## config.mk

```make
export PLATFORM = ihp-sg13g2
export DESIGN_NAME = io_key_sw_device_flat
export DESIGN_NICKNAME = d
export VERILOG_FILES = /design/src/rtl/io_pkg.sv /design/src/rtl/io_key_sw_device_if.sv /design/src/rtl/io_key_sw_device_input_debounce.sv /design/src/rtl/io_key_sw_device.sv /design/src/flat_wrapper.sv
export SDC_FILE = /design/constraint.sdc
export NUM_CORES = 1
export LEC_CHECK = 0
export BUFFER_PORTS_ARGS = -buffer_cell sg13g2_buf_2
export CAP_MARGIN = 30
export CORE_UTILIZATION = 40
export CTS_CLUSTER_SIZE = 5
export DETAILED_ROUTE_END_ITERATION = 12
export PLACE_DENSITY = 0.66
export SLEW_MARGIN = 20
export SYNTH_ARGS = -nofsm -noshare
export SYNTH_HDL_FRONTEND = slang
export SYNTH_SLANG_ARGS = --single-unit
```

## constraint.sdc

```tcl
create_clock -name clk -period 2.1 [get_ports clk]
set_input_delay 0.315 -clock clk [delete_from_list [all_inputs] [get_ports clk]]
set_output_delay 0.315 -clock clk [all_outputs]
set_load 0.01 [all_outputs]
```

## src/rtl/io_pkg.sv

```systemverilog
// Shared KEY/SW device constants: register addresses and CTRL register layout.
// The processor's address decode imports the same values.
package io_pkg;
  localparam logic [31:0] IO_ADDR_KDATA = 32'hFFFF_F080;
  localparam logic [31:0] IO_ADDR_KCTRL = 32'hFFFF_F084;
  localparam logic [31:0] IO_ADDR_SDATA = 32'hFFFF_F090;
  localparam logic [31:0] IO_ADDR_SCTRL = 32'hFFFF_F094;

  localparam int CTRL_RDY = 0;
  localparam int CTRL_OVR = 2;
  localparam int CTRL_IE  = 8;

  typedef struct packed {
    logic [22:0] rsv_hi;
    logic        ie;
    logic [4:0]  rsv_mid;
    logic        ovr;
    logic        rsv_lo;
    logic        rdy;
  } ctrl_reg_t;

  function automatic ctrl_reg_t pack_ctrl(input logic ie, input logic ovr, input logic rdy);
    ctrl_reg_t c;
    c     = '0;
    c.ie  = ie;
    c.ovr = ovr;
    c.rdy = rdy;
    return c;
  endfunction
endpackage

```

## src/rtl/io_key_sw_device_if.sv

```systemverilog
// Data-bus port of a memory-mapped IO responder (processor M-stage side).
interface io_key_sw_device_if #(
   parameter int DBITS = 32
);
   logic [DBITS-1:0] addr;
   logic             rd;
   logic             wr;
   logic [DBITS-1:0] wdata;
   logic [DBITS-1:0] rdata;
   logic             hit;

   modport master (output addr, rd, wr, wdata, input rdata, hit);
   modport slave  (input addr, rd, wr, wdata, output rdata, hit);
endinterface

```

## src/rtl/io_key_sw_device_input_debounce.sv

```systemverilog
// Two-flop synchroniser plus stability counter; DATA follows the input only after
// it has held one value for CYCLES clocks. change pulses on the updating cycle.
module input_debounce #(
   parameter int WIDTH  = 1,
   parameter int CYCLES = 100000
) (
   input  logic             clk,
   input  logic             reset,
   input  logic [WIDTH-1:0] din,
   output logic [WIDTH-1:0] data,
   output logic             change
);
   localparam int CW = $clog2(CYCLES + 1);
   localparam logic [CW-1:0] CMAX = CW'(CYCLES);

   logic [WIDTH-1:0] sync1, sync2, last;
   logic [CW-1:0]    cnt, cnt_nxt;

   // Any difference between consecutive samples restarts the count; saturate at CMAX.
   always_comb begin
      if (sync2 != last)     cnt_nxt = '0;
      else if (cnt == CMAX)  cnt_nxt = cnt;
      else                   cnt_nxt = cnt + 1'b1;
   end

   assign change = (cnt_nxt == CMAX) && (sync2 != data);

   always_ff @(posedge clk or posedge reset) begin
      if (reset) begin
         sync1 <= '0;
         sync2 <= '0;
         last  <= '0;
         cnt   <= '0;
         data  <= '0;
      end else begin
         sync1 <= din;
         sync2 <= sync1;
         last  <= sync2;
         cnt   <= cnt_nxt;
         if (change) data <= sync2;
      end
   end
endmodule

```

## src/rtl/io_key_sw_device.sv

```systemverilog
// KEY/SW memory-mapped responder: debounced DATA registers, CTRL registers with
// sticky ready/overrun, combinational read data and an interrupt request.
module io_key_sw_device
   import io_pkg::*;
#(
   parameter int          DBITS           = 32,
   parameter int          KEYBITS         = 4,
   parameter int          SWBITS          = 10,
   parameter int          DEBOUNCE_CYCLES = 100000,
   parameter logic [31:0] ADDRKDATA       = IO_ADDR_KDATA,
   parameter logic [31:0] ADDRKCTRL       = IO_ADDR_KCTRL,
   parameter logic [31:0] ADDRSDATA       = IO_ADDR_SDATA,
   parameter logic [31:0] ADDRSCTRL       = IO_ADDR_SCTRL
) (
   input  logic               clk,
   input  logic               reset,
   io_key_sw_device_if.slave  bus,
   input  logic [KEYBITS-1:0] key_n,
   input  logic [SWBITS-1:0]  sw,
   output logic               irq
);
   logic [KEYBITS-1:0] kdata;
   logic [SWBITS-1:0]  sdata;
   logic               kchg, schg;
   logic               kready, kovr, kie;
   logic               sready, sovr, sie;

   input_debounce #(.WIDTH(KEYBITS), .CYCLES(DEBOUNCE_CYCLES)) u_key (
      .clk(clk), .reset(reset), .din(~key_n), .data(kdata), .change(kchg)
   );
   input_debounce #(.WIDTH(SWBITS), .CYCLES(DEBOUNCE_CYCLES)) u_sw (
      .clk(clk), .reset(reset), .din(sw), .data(sdata), .change(schg)
   );

   logic hit_kd, hit_kc, hit_sd, hit_sc;
   assign hit_kd = (bus.addr == DBITS'(ADDRKDATA));
   assign hit_kc = (bus.addr == DBITS'(ADDRKCTRL));
   assign hit_sd = (bus.addr == DBITS'(ADDRSDATA));
   assign hit_sc = (bus.addr == DBITS'(ADDRSCTRL));

   logic krd, srd, kwr, swr, ovr_clr;
   assign krd     = bus.rd && hit_kd;
   assign srd     = bus.rd && hit_sd;
   assign kwr     = bus.wr && hit_kc;
   assign swr     = bus.wr && hit_sc;
   assign ovr_clr = !bus.wdata[CTRL_OVR];

   // A change event wins over both a DATA read (ready) and an overrun-clear write.
   always_ff @(posedge clk or posedge reset) begin
      if (reset) begin
         kready <= 1'b0;
         kovr   <= 1'b0;
         kie    <= 1'b0;
         sready <= 1'b0;
         sovr   <= 1'b0;
         sie    <= 1'b0;
      end else begin
         if (kchg)               kready <= 1'b1;
         else if (krd)           kready <= 1'b0;
         if (kchg && kready)     kovr   <= 1'b1;
         else if (kwr && ovr_clr && !kchg) kovr <= 1'b0;
         if (kwr)                kie    <= bus.wdata[CTRL_IE];

         if (schg)               sready <= 1'b1;
         else if (srd)           sready <= 1'b0;
         if (schg && sready)     sovr   <= 1'b1;
         else if (swr && ovr_clr && !schg) sovr <= 1'b0;
         if (swr)                sie    <= bus.wdata[CTRL_IE];
      end
   end

   assign irq = (kready && kie) || (sready && sie);

   always_comb begin
      bus.rdata = '0;
      bus.hit   = 1'b1;
      if (hit_kd)      bus.rdata = DBITS'(kdata);
      else if (hit_kc) bus.rdata = DBITS'(pack_ctrl(kie, kovr, kready));
      else if (hit_sd) bus.rdata = DBITS'(sdata);
      else if (hit_sc) bus.rdata = DBITS'(pack_ctrl(sie, sovr, sready));
      else             bus.hit   = 1'b0;
   end

   logic unused_wdata;
   assign unused_wdata = ^bus.wdata;
endmodule

```

## src/flat_wrapper.sv

```systemverilog
// flat-port wrapper written by rule: the top's interface ports become plain ports
module io_key_sw_device_flat import io_pkg::*;
#(
   parameter int          DBITS           = 32,
   parameter int          KEYBITS         = 4,
   parameter int          SWBITS          = 10,
   parameter int          DEBOUNCE_CYCLES = 100000,
   parameter logic [31:0] ADDRKDATA       = IO_ADDR_KDATA,
   parameter logic [31:0] ADDRKCTRL       = IO_ADDR_KCTRL,
   parameter logic [31:0] ADDRSDATA       = IO_ADDR_SDATA,
   parameter logic [31:0] ADDRSCTRL       = IO_ADDR_SCTRL
)
  (clk, reset, key_n, sw, irq, bus_addr, bus_rd, bus_wr, bus_wdata, bus_rdata, bus_hit);
  io_key_sw_device_if #(.DBITS(DBITS)) bus_i ();
  input  logic clk;
  input  logic reset;
  input  logic [KEYBITS-1:0] key_n;
  input  logic [SWBITS-1:0] sw;
  output logic irq;
  input wire logic [$bits(bus_i.addr)-1:0] bus_addr;
  input wire logic [$bits(bus_i.rd)-1:0] bus_rd;
  input wire logic [$bits(bus_i.wr)-1:0] bus_wr;
  input wire logic [$bits(bus_i.wdata)-1:0] bus_wdata;
  output wire logic [$bits(bus_i.rdata)-1:0] bus_rdata;
  output wire logic [$bits(bus_i.hit)-1:0] bus_hit;
  assign bus_i.addr = bus_addr;
  assign bus_i.rd = bus_rd;
  assign bus_i.wr = bus_wr;
  assign bus_i.wdata = bus_wdata;
  assign bus_rdata = bus_i.rdata;
  assign bus_hit = bus_i.hit;
  io_key_sw_device #(.DBITS(DBITS), .KEYBITS(KEYBITS), .SWBITS(SWBITS), .DEBOUNCE_CYCLES(DEBOUNCE_CYCLES), .ADDRKDATA(ADDRKDATA), .ADDRKCTRL(ADDRKCTRL), .ADDRSDATA(ADDRSDATA), .ADDRSCTRL(ADDRSCTRL)) u_core (.clk(clk), .reset(reset), .bus(bus_i), .key_n(key_n), .sw(sw), .irq(irq));
endmodule
```

==> results of run 1 <==
area by class of cell:
class / instances / area [sq um] / share of cell area (%)
flip-flops and latches: 96 / 4703 / 49.18
multi-input cells: 271 / 3030 / 31.69
repair buffers: 91 / 798.3 / 8.349
clock buffers: 17 / 749.3 / 7.837
tie cells: 22 / 159.7 / 1.670
inverters: 22 / 121.6 / 1.271
metrics by stage:
stage / instance area, sq um / utilization [%]
2_1_floorplan: 8241 / -
3_3_place_gp: 8813 / 44.50
3_5_place_dp: 8813 / 44.50
4_1_cts: 9562 / 48.28
5_1_grt: 9562 / 48.28
6_report: 9562 / 48.28
critical path, cell delays in order, from the launching register on:
cell      delay [ns]
dfrbpq_1        0.25
and4_1          0.23
nand4_1         0.26
xnor2_1         0.17
nor2_2          0.07
nand4_1         0.18
nor3_2          0.25
buf_1           0.15
mux2_1          0.17
report_power, final:
part / switching, mW / internal [mW]
combinational: 0.0657 / 0.0537
clock: 0.509 / 1.14
sequential: 0.0156 / 2.48
total: 0.590 / 3.67
kinds of logic (layout without fill, tap and decap cells):
logic type	after synthesis	in the layout	share of synthesized area (%)
AOI/OAI and AO/OA	22	22	2.601
xor gates and xnor gates	59	59	10.59
buffers and inverters	51	130	4.285
DFF	96	96	58.16
muxes	20	20	4.981
other	1	22	0.08975
and+or+nand+nor	170	170	19.30
placed cells by master, fill, tap and decap left out, types with 3 or more instances in the layout:
cell / netlist / layout
a21oi_1: 9 / 9
a22oi_1: 4 / 4
and2_1: 12 / 12
and3_1: 3 / 3
and4_1: 5 / 5
buf_1: 28 / 23
buf_16: 0 / 16
buf_2: 0 / 67
dfrbpq_1: 96 / 96
inv_1: 22 / 21
mux2_1: 18 / 18
nand2_1: 22 / 22
nand2b_1: 7 / 7
nand3_1: 7 / 7
nand4_1: 26 / 26
nor2_1: 48 / 48
nor2b_1: 7 / 7
nor3_1: 9 / 9
nor4_1: 13 / 13
o21ai_1: 8 / 8
or2_1: 4 / 4
tielo: 1 / 22
xnor2_1: 32 / 32
xor2_1: 27 / 27
worst max-delay path by stage:
stage,endpoint,depth (start not counted)
finish,u_core.u_sw.data[5],8
CTS,u_core.u_sw.data[5],8
floorplan,u_core.u_sw.data[3],8
global route,u_core.u_sw.data[5],8
global placement,u_core.u_sw.data[5],8
detailed placement,u_core.u_sw.data[5],8
layer usage:
metal / global-route usage (%) / up-vias
Metal2: 13.25 / 1376
Metal3: 10.25 / 36
Metal5: 0 / -
Metal1: - / 1661
Metal4: 0 / 0
registers in the layout (all words and copies together), names as in the netlist, 4 cells and up:
register,cells
u_core.u_key.cnt,17
u_core.u_key.data,4
u_core.u_key.last,4
u_core.u_key.sync1,4
u_core.u_key.sync2,4
u_core.u_sw.cnt,17
u_core.u_sw.data,10
u_core.u_sw.last,10
u_core.u_sw.sync1,10
u_core.u_sw.sync2,10
==> key figures, run 1 <==
Synth
  – Yosys top cell area share: 58.16%
  – Most common cell in the netlist: dfrbpq_1
  – FF+latch count, synth: 96
  – Area contributors post-synth: dfrbpq_1 (58%), xnor2_1 (5.7%), xor2_1 (4.8%)
  – Sequential share of the synthesized area: 58.16%
  – Post-synth cell types: 30
  – Synth top cells by count: dfrbpq_1 (96), nor2_1 (48), xnor2_1 (32)
  – Main synth FF type: dfrbpq_1
  – Mapped Area: 8087 sq um
  – Cell count after synthesis: 419
  – Avg Cell Area, Syn: 19.30 sq um
  – YS warnings: 1
  – Area leader, netlist: dfrbpq_1

Status
  – Failing checks: fanout limit
  – Status: finished with violations

Clock tree
  – Post-CTS Setup Bufs: 0
  – TritonCTS clock tree: built
  – Clock slew at reported path FFs: 0.03 ns
  – Root Buffer Master: buf_8
  – Htree depth: 4
  – CTS Sinks: 96
  – Hold Buf Count CTS: 0
  – PostCTS Resize Cnt: 0
  – Worst-Skew Late Latency: 0.30 ns
  – CTS buffer count: 17
  – Clock Path Buffers: 2

Floorplan
  – Die Area: 31,390 sq um
  – Core area: 19,800 sq um
  – # rows: 37
  – Die X: 177.2 microns
  – Tapcells: 0
  – # IOs: 116
  – Die Y: 177.2 microns
  – Initial core utilization: 40.83%

Detailed routing
  – Pre-antenna DRT Iters: 4
  – Avg Vias per Cell: 5.921
  – Routed vias: 3,073
  – DR DRC count: 0
  – Initial DRC Count: 146
  – Routed Antenna Nets: 0
  – WL/cell: 24.97 microns
  – Metal3 Wirelength: 6372 microns
  – Uppermost layer routed: Metal4
  – DRT Metal2 WL: 6456 microns
  – WL final: 12,960 microns
  – Metal4 wire len: 131 microns

STA
  – Final setup TNS: 0 ns
  – Fmax: 0.5424 GHz
  – Final setup violation count: 0
  – RSZ-0062 raised after global routing: false
  – Slew at the pin closest to its max-slew limit: 0.3090 ns
  – Clk_skew: 0.008409 ns
  – Setup WS post-layout: 0.2565 ns
  – Max-fanout violation count: 1
  – Final Hold Vio Count: 0
  – Relative slew margins: 87.68%
  – Period utilization: 87.79%
  – Min Hold Slack: 0.1049 ns
  – Final Critical Period: 1.844 ns
  – Max Transition Viols Final: 0

Pwr
  – Tot Pwr: 4.265 mW
  – Cell area power density: 446.0 nW/um^2
  – Worst vdd ir: 5.104 mV
  – Static leakage: 695.0 nW

Layout
  – Area growth syn-to-layout: 18.24%
  – Proportion of layout cells with a drive suffix above 1: 17.34%
  – Antenna cells: 0
  – Final #Nets: 603
  – Finished Layout Cells: 519
  – Fillers: 1,131

Setup path
  – Largest fanout on the critical path: 7
  – Reg2Reg Depth: 8
  – Critical Path AT: 2.01 ns
  – Reg-to-reg setup timing slack: 0.26 ns
  – Reg2reg start: u_core.u_sw.cnt[1]
  – Worst Setup End Kind: flip-flop
  – WS Path Type: reg -> reg
  – Worst Setup SP: u_core.u_sw.cnt[1]
  – Crit path required time: 2.27 ns
  – R2r endpoint: u_core.u_sw.data[5]
  – Worst setup SP type: flip-flop

Place
  – Hpwl dp: 10,150 microns
  – RD Place Congestion: 0.5066
  – Port buffer count: 63
  – DP Cell Count: 502
  – Pre-CTS setup slack: 0.2528 ns

Global route
  – Number of global-route vias before repair: 3,397
  – Congestion Overflow GR: 0
  – First-pass GRT wire length: 20,940 microns
  – Overall Global Routing Usage: 5.810%
  – Largest net degree at the start of global routing: 17
  – Antenna violations before repair: 0

Min path
  – Hold Crit Depth: 1
  – Hold EP: u_core.u_sw.sync1[8]
  – Hold/Removal Path Class: in -> reg
  – Hold Crit Start: sw[8]

Run
  – Max Cap Violations: 0
Power figures use the tool's default switching activity.
==> run 2: changes to the inputs <==
==> constraint.sdc (replaced) <==
create_clock -name clk -period 1.49 [get_ports clk]
set_input_delay 0.2235 -clock clk [delete_from_list [all_inputs] [get_ports clk]]
set_output_delay 0.2235 -clock clk [all_outputs]
set_load 0.01 [all_outputs]
==> key figures, run 2 (synthesis gave the netlist of run 1 again) <==
Status
  – Status: finished with violations
  – Failing checks: fanout limit, setup timing

Setup path
  – Worst setup SP type: flip-flop
  – R2r endpoint: u_core.u_sw.data[6]
  – Largest fanout on the critical path: 4 (-3)
  – Reg2Reg Depth: 8 (unchanged)
  – WS Path Type: reg -> reg
  – Cells along the critical path: nand4_1 -> nor3_2 -> mux2_1 -> a21oi_2 -> nand4_1 -> nor3_2 -> buf_2 -> mux2_1
  – Worst Setup End Kind: flip-flop
  – Worst path slowest cell: mux2_1
  – Max incr delay on CP: 0.20 ns (-0.06 ns)
  – Crit path required time: 1.67 ns (-0.60 ns)
  – Critical Path AT: 1.68 ns (-0.33 ns)
  – Reg-to-reg setup timing slack: -0.02 ns (-0.27 ns)
  – Reg2reg start: u_core.u_sw.cnt[3]

STA
  – Final setup violation count: 9 (+9)
  – Slew at the pin closest to its max-slew limit: 0.2222 ns (-0.08680 ns)
  – Final setup TNS: -0.1016 ns (-0.1016 ns)
  – RSZ-0062 raised after global routing: true
  – Clk_skew: 0.003543 ns (-0.004866 ns)
  – Final Hold Vio Count: 0 (unchanged)
  – Period utilization: 101.1% (+13 points)
  – Fmax: 0.6640 GHz (+22%)
  – Final Critical Period: 1.506 ns (-0.3376 ns)
  – Max Transition Viols Final: 0 (unchanged)
  – Relative slew margins: 91.14% (+3.5 points)
  – Setup WS post-layout: -0.01597 ns (-0.2724 ns)
  – Max-fanout violation count: 1 (unchanged)

Floorplan
  – Tapcells: 0 (unchanged)
  – Die Area: 31,390 sq um (unchanged)
  – Core area: 19,800 sq um (unchanged)
  – Initial core utilization: 40.83% (unchanged)
  – # rows: 37 (unchanged)
  – # IOs: 116 (unchanged)
  – Die Y: 177.2 microns (unchanged)
  – Die X: 177.2 microns (unchanged)

Layout
  – Biggest regs: u_core.u_key.cnt (17), u_core.u_sw.cnt (17)
  – Final #Nets: 676 (+12%)
  – Most frequent cells in the layout: buf_1 (93), dfrbpq_1 (88), buf_2 (72)
  – Antenna cells: 0 (unchanged)
  – Commonest non-fill, non-tap cell in the layout: buf_1
  – Finished Layout Cells: 607 (+17%)
  – Proportion of layout cells with a drive suffix above 1: 19.77% (+2.4 points)
  – Post-layout util: 52.75% (+4.5 points)
  – Area growth syn-to-layout: 29.19%

Global route
  – Overall Global Routing Usage: 6.335% (+0.53 points)
  – Congestion Overflow GR: 0 (unchanged)
  – Global route hottest layer: Metal2
  – Metal3 GRT Util: 10.34% (+0.089 points)
  – Largest net degree at the start of global routing: 17 (unchanged)
  – Metal4 Use GR: 0.3323% (+0.33 points)
  – Antenna violations before repair: 0 (unchanged)
  – Number of global-route vias before repair: 3,647 (+7.4%)
  – GR Util Metal2: 15.20% (+2.0 points)
  – First-pass GRT wire length: 22,640 microns (+8.1%)

Clock tree
  – Htree depth: 4 (unchanged)
  – Clock Path Buffers: 2 (unchanged)
  – CTS buffer count: 17 (unchanged)
  – CTS Sinks: 96 (unchanged)
  – Clock slew at reported path FFs: 0.03 ns (about the same)
  – TritonCTS clock tree: built
  – Root Buffer Master: buf_8
  – Worst-Skew Late Latency: 0.30 ns (about the same)

Min path
  – Hold EP: u_core.u_key.sync1[2]
  – Hold Crit Start: key_n[2]
  – Hold/Removal Path Class: in -> reg
  – Hold Crit Depth: 2 (+1)

Pwr
  – Tot Pwr: 6.213 mW (+46%)
  – Worst vdd ir: 7.380 mV (+45%)
  – Cell area power density: 594.7 nW/um^2 (+33%)
  – Static leakage: 657.7 nW (-5.4%)

Detailed routing
  – WL/cell: 23.67 microns (-5.2%)
  – WL final: 14,370 microns (+11%)
  – DR DRC count: 0 (unchanged)
  – Metal4 wire len: 431 microns (+230%)
  – Routed Antenna Nets: 0 (unchanged)
  – Avg Vias per Cell: 5.659 (-4.4%)
  – Metal3 Wirelength: 6645 microns (+4.3%)
  – Pre-antenna DRT Iters: 4 (unchanged)
  – Initial DRC Count: 195 (+34%)
  – Routed vias: 3,435 (+12%)
  – DRT Metal2 WL: 7287 microns (+13%)

Run
  – Max Cap Violations: 0 (unchanged)

Place
  – RD Place Congestion: 0.5287 (+4.4%)
  – DP Cell Count: 556 (+11%)
  – Port buffer count: 63 (unchanged)
  – Hpwl dp: 11,070 microns (+9.2%)
## run 2: changes by cell type in the layout (fill, tap and decap cells not counted), sizes merged
cell,previous run,this run
dlygate4sd3,0,10
buf,108,186
## run 2: cell type report
type / count / area [sq um]
multi-input combinational: 271 / 3141
timing repair buffer: 164 / 1450
clock buffer: 32 / 858.2
sequential: 96 / 4717
tie: 22 / 159.7
fill: 1044 / 9357
inverter: 22 / 121.6
## run 2: worst max-delay path by stage
stage | start | to | slack (ns) | cells after the start
6_report | u_core.u_sw.cnt[3] | u_core.u_sw.data[6] | -0.02 | 8
4_1_cts | u_core.u_sw.cnt[1] | u_core.u_sw.data[6] | -0.02 | 8
3_3_place_gp | u_core.u_sw.sync2[2] | u_core.u_sw.data[4] | -0.09 | 9
3_5_place_dp | u_core.u_key.cnt[3] | u_core.u_key.data[1] | -0.07 | 7
5_1_grt | u_core.u_sw.cnt[3] | u_core.u_sw.data[6] | -0.19 | 9
2_1_floorplan | u_core.u_sw.cnt[2] | u_core.u_sw.data[3] | -0.03 | 8
## run 2: worst max-delay path: cells and delay by family (launching register included)
family,cells,cell delay (ns)
buf+inv,1,0.15
compound gates,1,0.07
simple gates,4,0.62
mux,2,0.37
flops,1,0.19
## run 2: report_power, final
part | internal, mW | total (mW) | switching, mW
combinational | 0.0979 | 0.207 | 0.109
sequential | 3.50 | 3.51 | 0.0156
clock | 1.72 | 2.49 | 0.773
## run 2: per-stage QoR
step                hold slack, ns  area [sq um]  worst slack (ns)
global placement            0.1839          9233          -0.08503
finish                     0.03049         10450          -0.01597
detailed placement          0.1842          9233          -0.06710
global route              0.005510         10450           -0.1876
CTS                      0.0003045         10240          -0.01563
floorplan                   0.1836          8256          -0.03348
## run 2: what timing repair did
item,CTS,global route
setup endpoints to repair,19,26
pin swaps,7,17
hold endpoints to repair,3,7
gates cloned,0,0
gates resized for setup,9,13
setup buffers,4,7
hold buffers,3,7
## run 2: layer usage
metal	part of all wire, %	vias up
Metal1	-	1823
Metal5	0	-
Metal4	3.0	0
Metal3	46	76
Metal2	51	1536
==> run 3: changes to the inputs <==
--- a/config.mk
+++ b/config.mk
@@ -10,6 +10,7 @@
 export CORE_UTILIZATION = 40
 export CTS_CLUSTER_SIZE = 5
 export DETAILED_ROUTE_END_ITERATION = 12
+export HOLD_SLACK_MARGIN = 0.08
 export PLACE_DENSITY = 0.66
 export SLEW_MARGIN = 20
 export SYNTH_ARGS = -nofsm -noshare
==> key figures, run 3 (synthesis gave the netlist of run 1 again) <==
Floorplan
  – # IOs: 116 (unchanged)
  – Die Y: 177.2 microns (unchanged)
  – Initial core utilization: 40.83% (unchanged)
  – # rows: 37 (unchanged)
  – Core area: 19,800 sq um (unchanged)
  – Die X: 177.2 microns (unchanged)
  – Tapcells: 0 (unchanged)
  – Die Area: 31,390 sq um (unchanged)

Setup path
  – CP bufs+invs: 1 (unchanged)
  – Worst path top cell family by delay: simple AND/OR/NAND/NOR gates
  – Worst path slowest cell: mux2_1
  – Reg2Reg Depth: 8 (unchanged)
  – Stages on worst setup path: 8 (unchanged)
  – Max incr delay on CP: 0.20 ns (about the same)
  – Crit path required time: 1.67 ns (about the same)
  – Critical Path AT: 1.70 ns (+0.02 ns)
  – WS Path Type: reg -> reg
  – Reg2reg start: u_core.u_sw.cnt[3]
  – Worst Setup End Kind: flip-flop
  – Largest fanout on the critical path: 4 (unchanged)
  – Worst setup SP type: flip-flop
  – Reg-to-reg setup timing slack: -0.04 ns (-0.02 ns)
  – Cells along the critical path: nand4_1 -> nor3_2 -> mux2_1 -> a21oi_2 -> nand4_1 -> nor3_2 -> buf_2 -> mux2_1
  – R2r endpoint: u_core.u_sw.data[6]

Detailed routing
  – Avg Vias per Cell: 5.646 (-0.22%)
  – Initial DRC Count: 193 (-1.0%)
  – Routed vias: 3,450 (+0.44%)
  – Pre-antenna DRT Iters: 4 (unchanged)
  – DR DRC count: 0 (unchanged)
  – WL final: 14,430 microns (+0.45%)
  – Routed Antenna Nets: 0 (unchanged)
  – WL/cell: 23.62 microns (-0.21%)

Layout
  – Most frequent cells in the layout: buf_1 (93), dfrbpq_1 (88), buf_2 (72)
  – Antenna cells: 0 (unchanged)
  – Final #Nets: 680 (+0.59%)
  – Finished Layout Cells: 611 (+0.66%)
  – Post-layout util: 53.08% (+0.33 points)
  – Area growth syn-to-layout: 30.00%
  – Proportion of layout cells with a drive suffix above 1: 19.64% (-0.13 points)
  – Fillers: 1,041 (-0.29%)
  – Biggest regs: u_core.u_key.cnt (17), u_core.u_sw.cnt (17)
  – Commonest non-fill, non-tap cell in the layout: buf_1

STA
  – Min Hold Slack: 0.1287 ns (+0.09826 ns)
  – Relative slew margins: 91.09% (about the same)
  – Clk_skew: 0.003625 ns (+0.00008208 ns)
  – Final setup TNS: -0.3022 ns (-0.2006 ns)
  – Max Transition Viols Final: 0 (unchanged)
  – Final Hold Vio Count: 0 (unchanged)
  – Period utilization: 102.5% (+1.4 points)
  – Slew at the pin closest to its max-slew limit: 0.2234 ns (+0.001131 ns)
  – RSZ-0062 raised after global routing: true
  – Final Critical Period: 1.527 ns (+0.02080 ns)
  – Setup WS post-layout: -0.03677 ns (-0.02080 ns)
  – Max-fanout violation count: 1 (unchanged)
  – Final setup violation count: 10 (+1)
  – Fmax: 0.6550 GHz (-1.4%)

Pwr
  – Cell area power density: 592.0 nW/um^2 (-0.45%)
  – Switch Pwr: 0.9024 mW (+0.55%)
  – Tot Pwr: 6.224 mW (+0.17%)
  – Switch share: 14.50% (+0.055 points)
  – Clock power share: 40.1% (about the same)
  – Pint: 5.321 mW (+0.11%)
  – Logic pwr share: 3.4% (about the same)
  – Reg power frac: 56.5% (about the same)
  – Worst vdd ir: 7.406 mV (+0.35%)
  – Static leakage: 655.0 nW (-0.42%)

Global route
  – Largest net degree at the start of global routing: 17 (unchanged)
  – First-pass GRT wire length: 22,950 microns (+1.4%)
  – Overall Global Routing Usage: 6.408% (+0.073 points)
  – Antenna violations before repair: 0 (unchanged)
  – Congestion Overflow GR: 0 (unchanged)
  – Number of global-route vias before repair: 3,712 (+1.8%)

Min path
  – Hold Crit Depth: 2 (unchanged)
  – Hold EP: u_core.kie
  – Hold/Removal Path Class: in -> reg
  – Hold Crit Start: bus_wdata[8]

Clock tree
  – Root Buffer Master: buf_8
  – CTS buffer count: 17 (unchanged)
  – Worst-Skew Late Latency: 0.30 ns (about the same)
  – Clock Path Buffers: 2 (unchanged)
  – CTS Sinks: 96 (unchanged)
  – TritonCTS clock tree: built
  – Clock slew at reported path FFs: 0.03 ns (about the same)
  – Htree depth: 4 (unchanged)

Status
  – Failing checks: fanout limit, setup timing
  – Status: finished with violations

Place
  – Hpwl dp: 11,070 microns (unchanged)
  – DP Cell Count: 556 (unchanged)
  – RD Place Congestion: 0.5287 (unchanged)
  – Port buffer count: 63 (unchanged)

Run
  – Max Cap Violations: 0 (unchanged)
[run 3: cell count changes in the layout (fill, tap and decap cells not counted)]
cell           before  now
dlygate4sd3_1      10   14
[run 3: timing repair]
item / in CTS / in global routing
pin swaps: 7 / 17
gates cloned: 0 / 0
hold buffers: 14 / 0
setup buffers: 4 / 7
resized for setup: 9 / 13
endpoints found under the hold margin: 14 / 0
setup endpoints to repair: 19 / 26
[run 3: final cells by class]
| cell class | count | area (sq um) | area share [%] |
|---|---|---|---|
| clock buffers | 32 | 858.2 | 8.164 |
| inverters | 22 | 121.6 | 1.156 |
| multi-input cells | 271 | 3141 | 29.88 |
| flip-flops and latches | 96 | 4717 | 44.87 |
| tie cells | 22 | 159.7 | 1.519 |
| repair buffers | 168 | 1515 | 14.41 |
[run 3: worst max path at each step]
stage | startpoint | to
after global routing | u_core.u_sw.cnt[3] | u_core.u_sw.data[6]
after detailed placement | u_core.u_key.cnt[3] | u_core.u_key.data[1]
final | u_core.u_sw.cnt[3] | u_core.u_sw.data[6]
after floorplan | u_core.u_sw.cnt[2] | u_core.u_sw.data[3]
after CTS | u_core.u_sw.cnt[1] | u_core.u_sw.data[6]
after global placement | u_core.u_sw.sync2[2] | u_core.u_sw.data[4]
[run 3: metal layers]
layer | track usage (%) | up-vias | wire (microns)
Metal5 | 0 | - | 0
Metal4 | 0.3323 | 0 | 417
Metal3 | 10.42 | 76 | 6645
Metal2 | 15.43 | 1542 | 7366
Metal1 | - | 1832 | -
[run 3: power by group through the flow]
stage | combinational [mW] | clock, mW | sequential (mW)
after detailed placement | 0.184 | 0 | 3.54
after global routing | 0.234 | 2.65 | 3.52
after CTS | 0.210 | 2.54 | 3.51
final | 0.213 | 2.50 | 3.51
after global placement | 0.178 | 0 | 3.54
after floorplan | 0.0982 | 0 | 3.55
[run 3: stage by stage]
stage,instance area (sq um),setup slack [ns]
6_report,10510,-0.03677
5_1_grt,10510,-0.1876
4_1_cts,10420,-0.01563
3_5_place_dp,9233,-0.06710
3_3_place_gp,9233,-0.08503
2_1_floorplan,8256,-0.03348
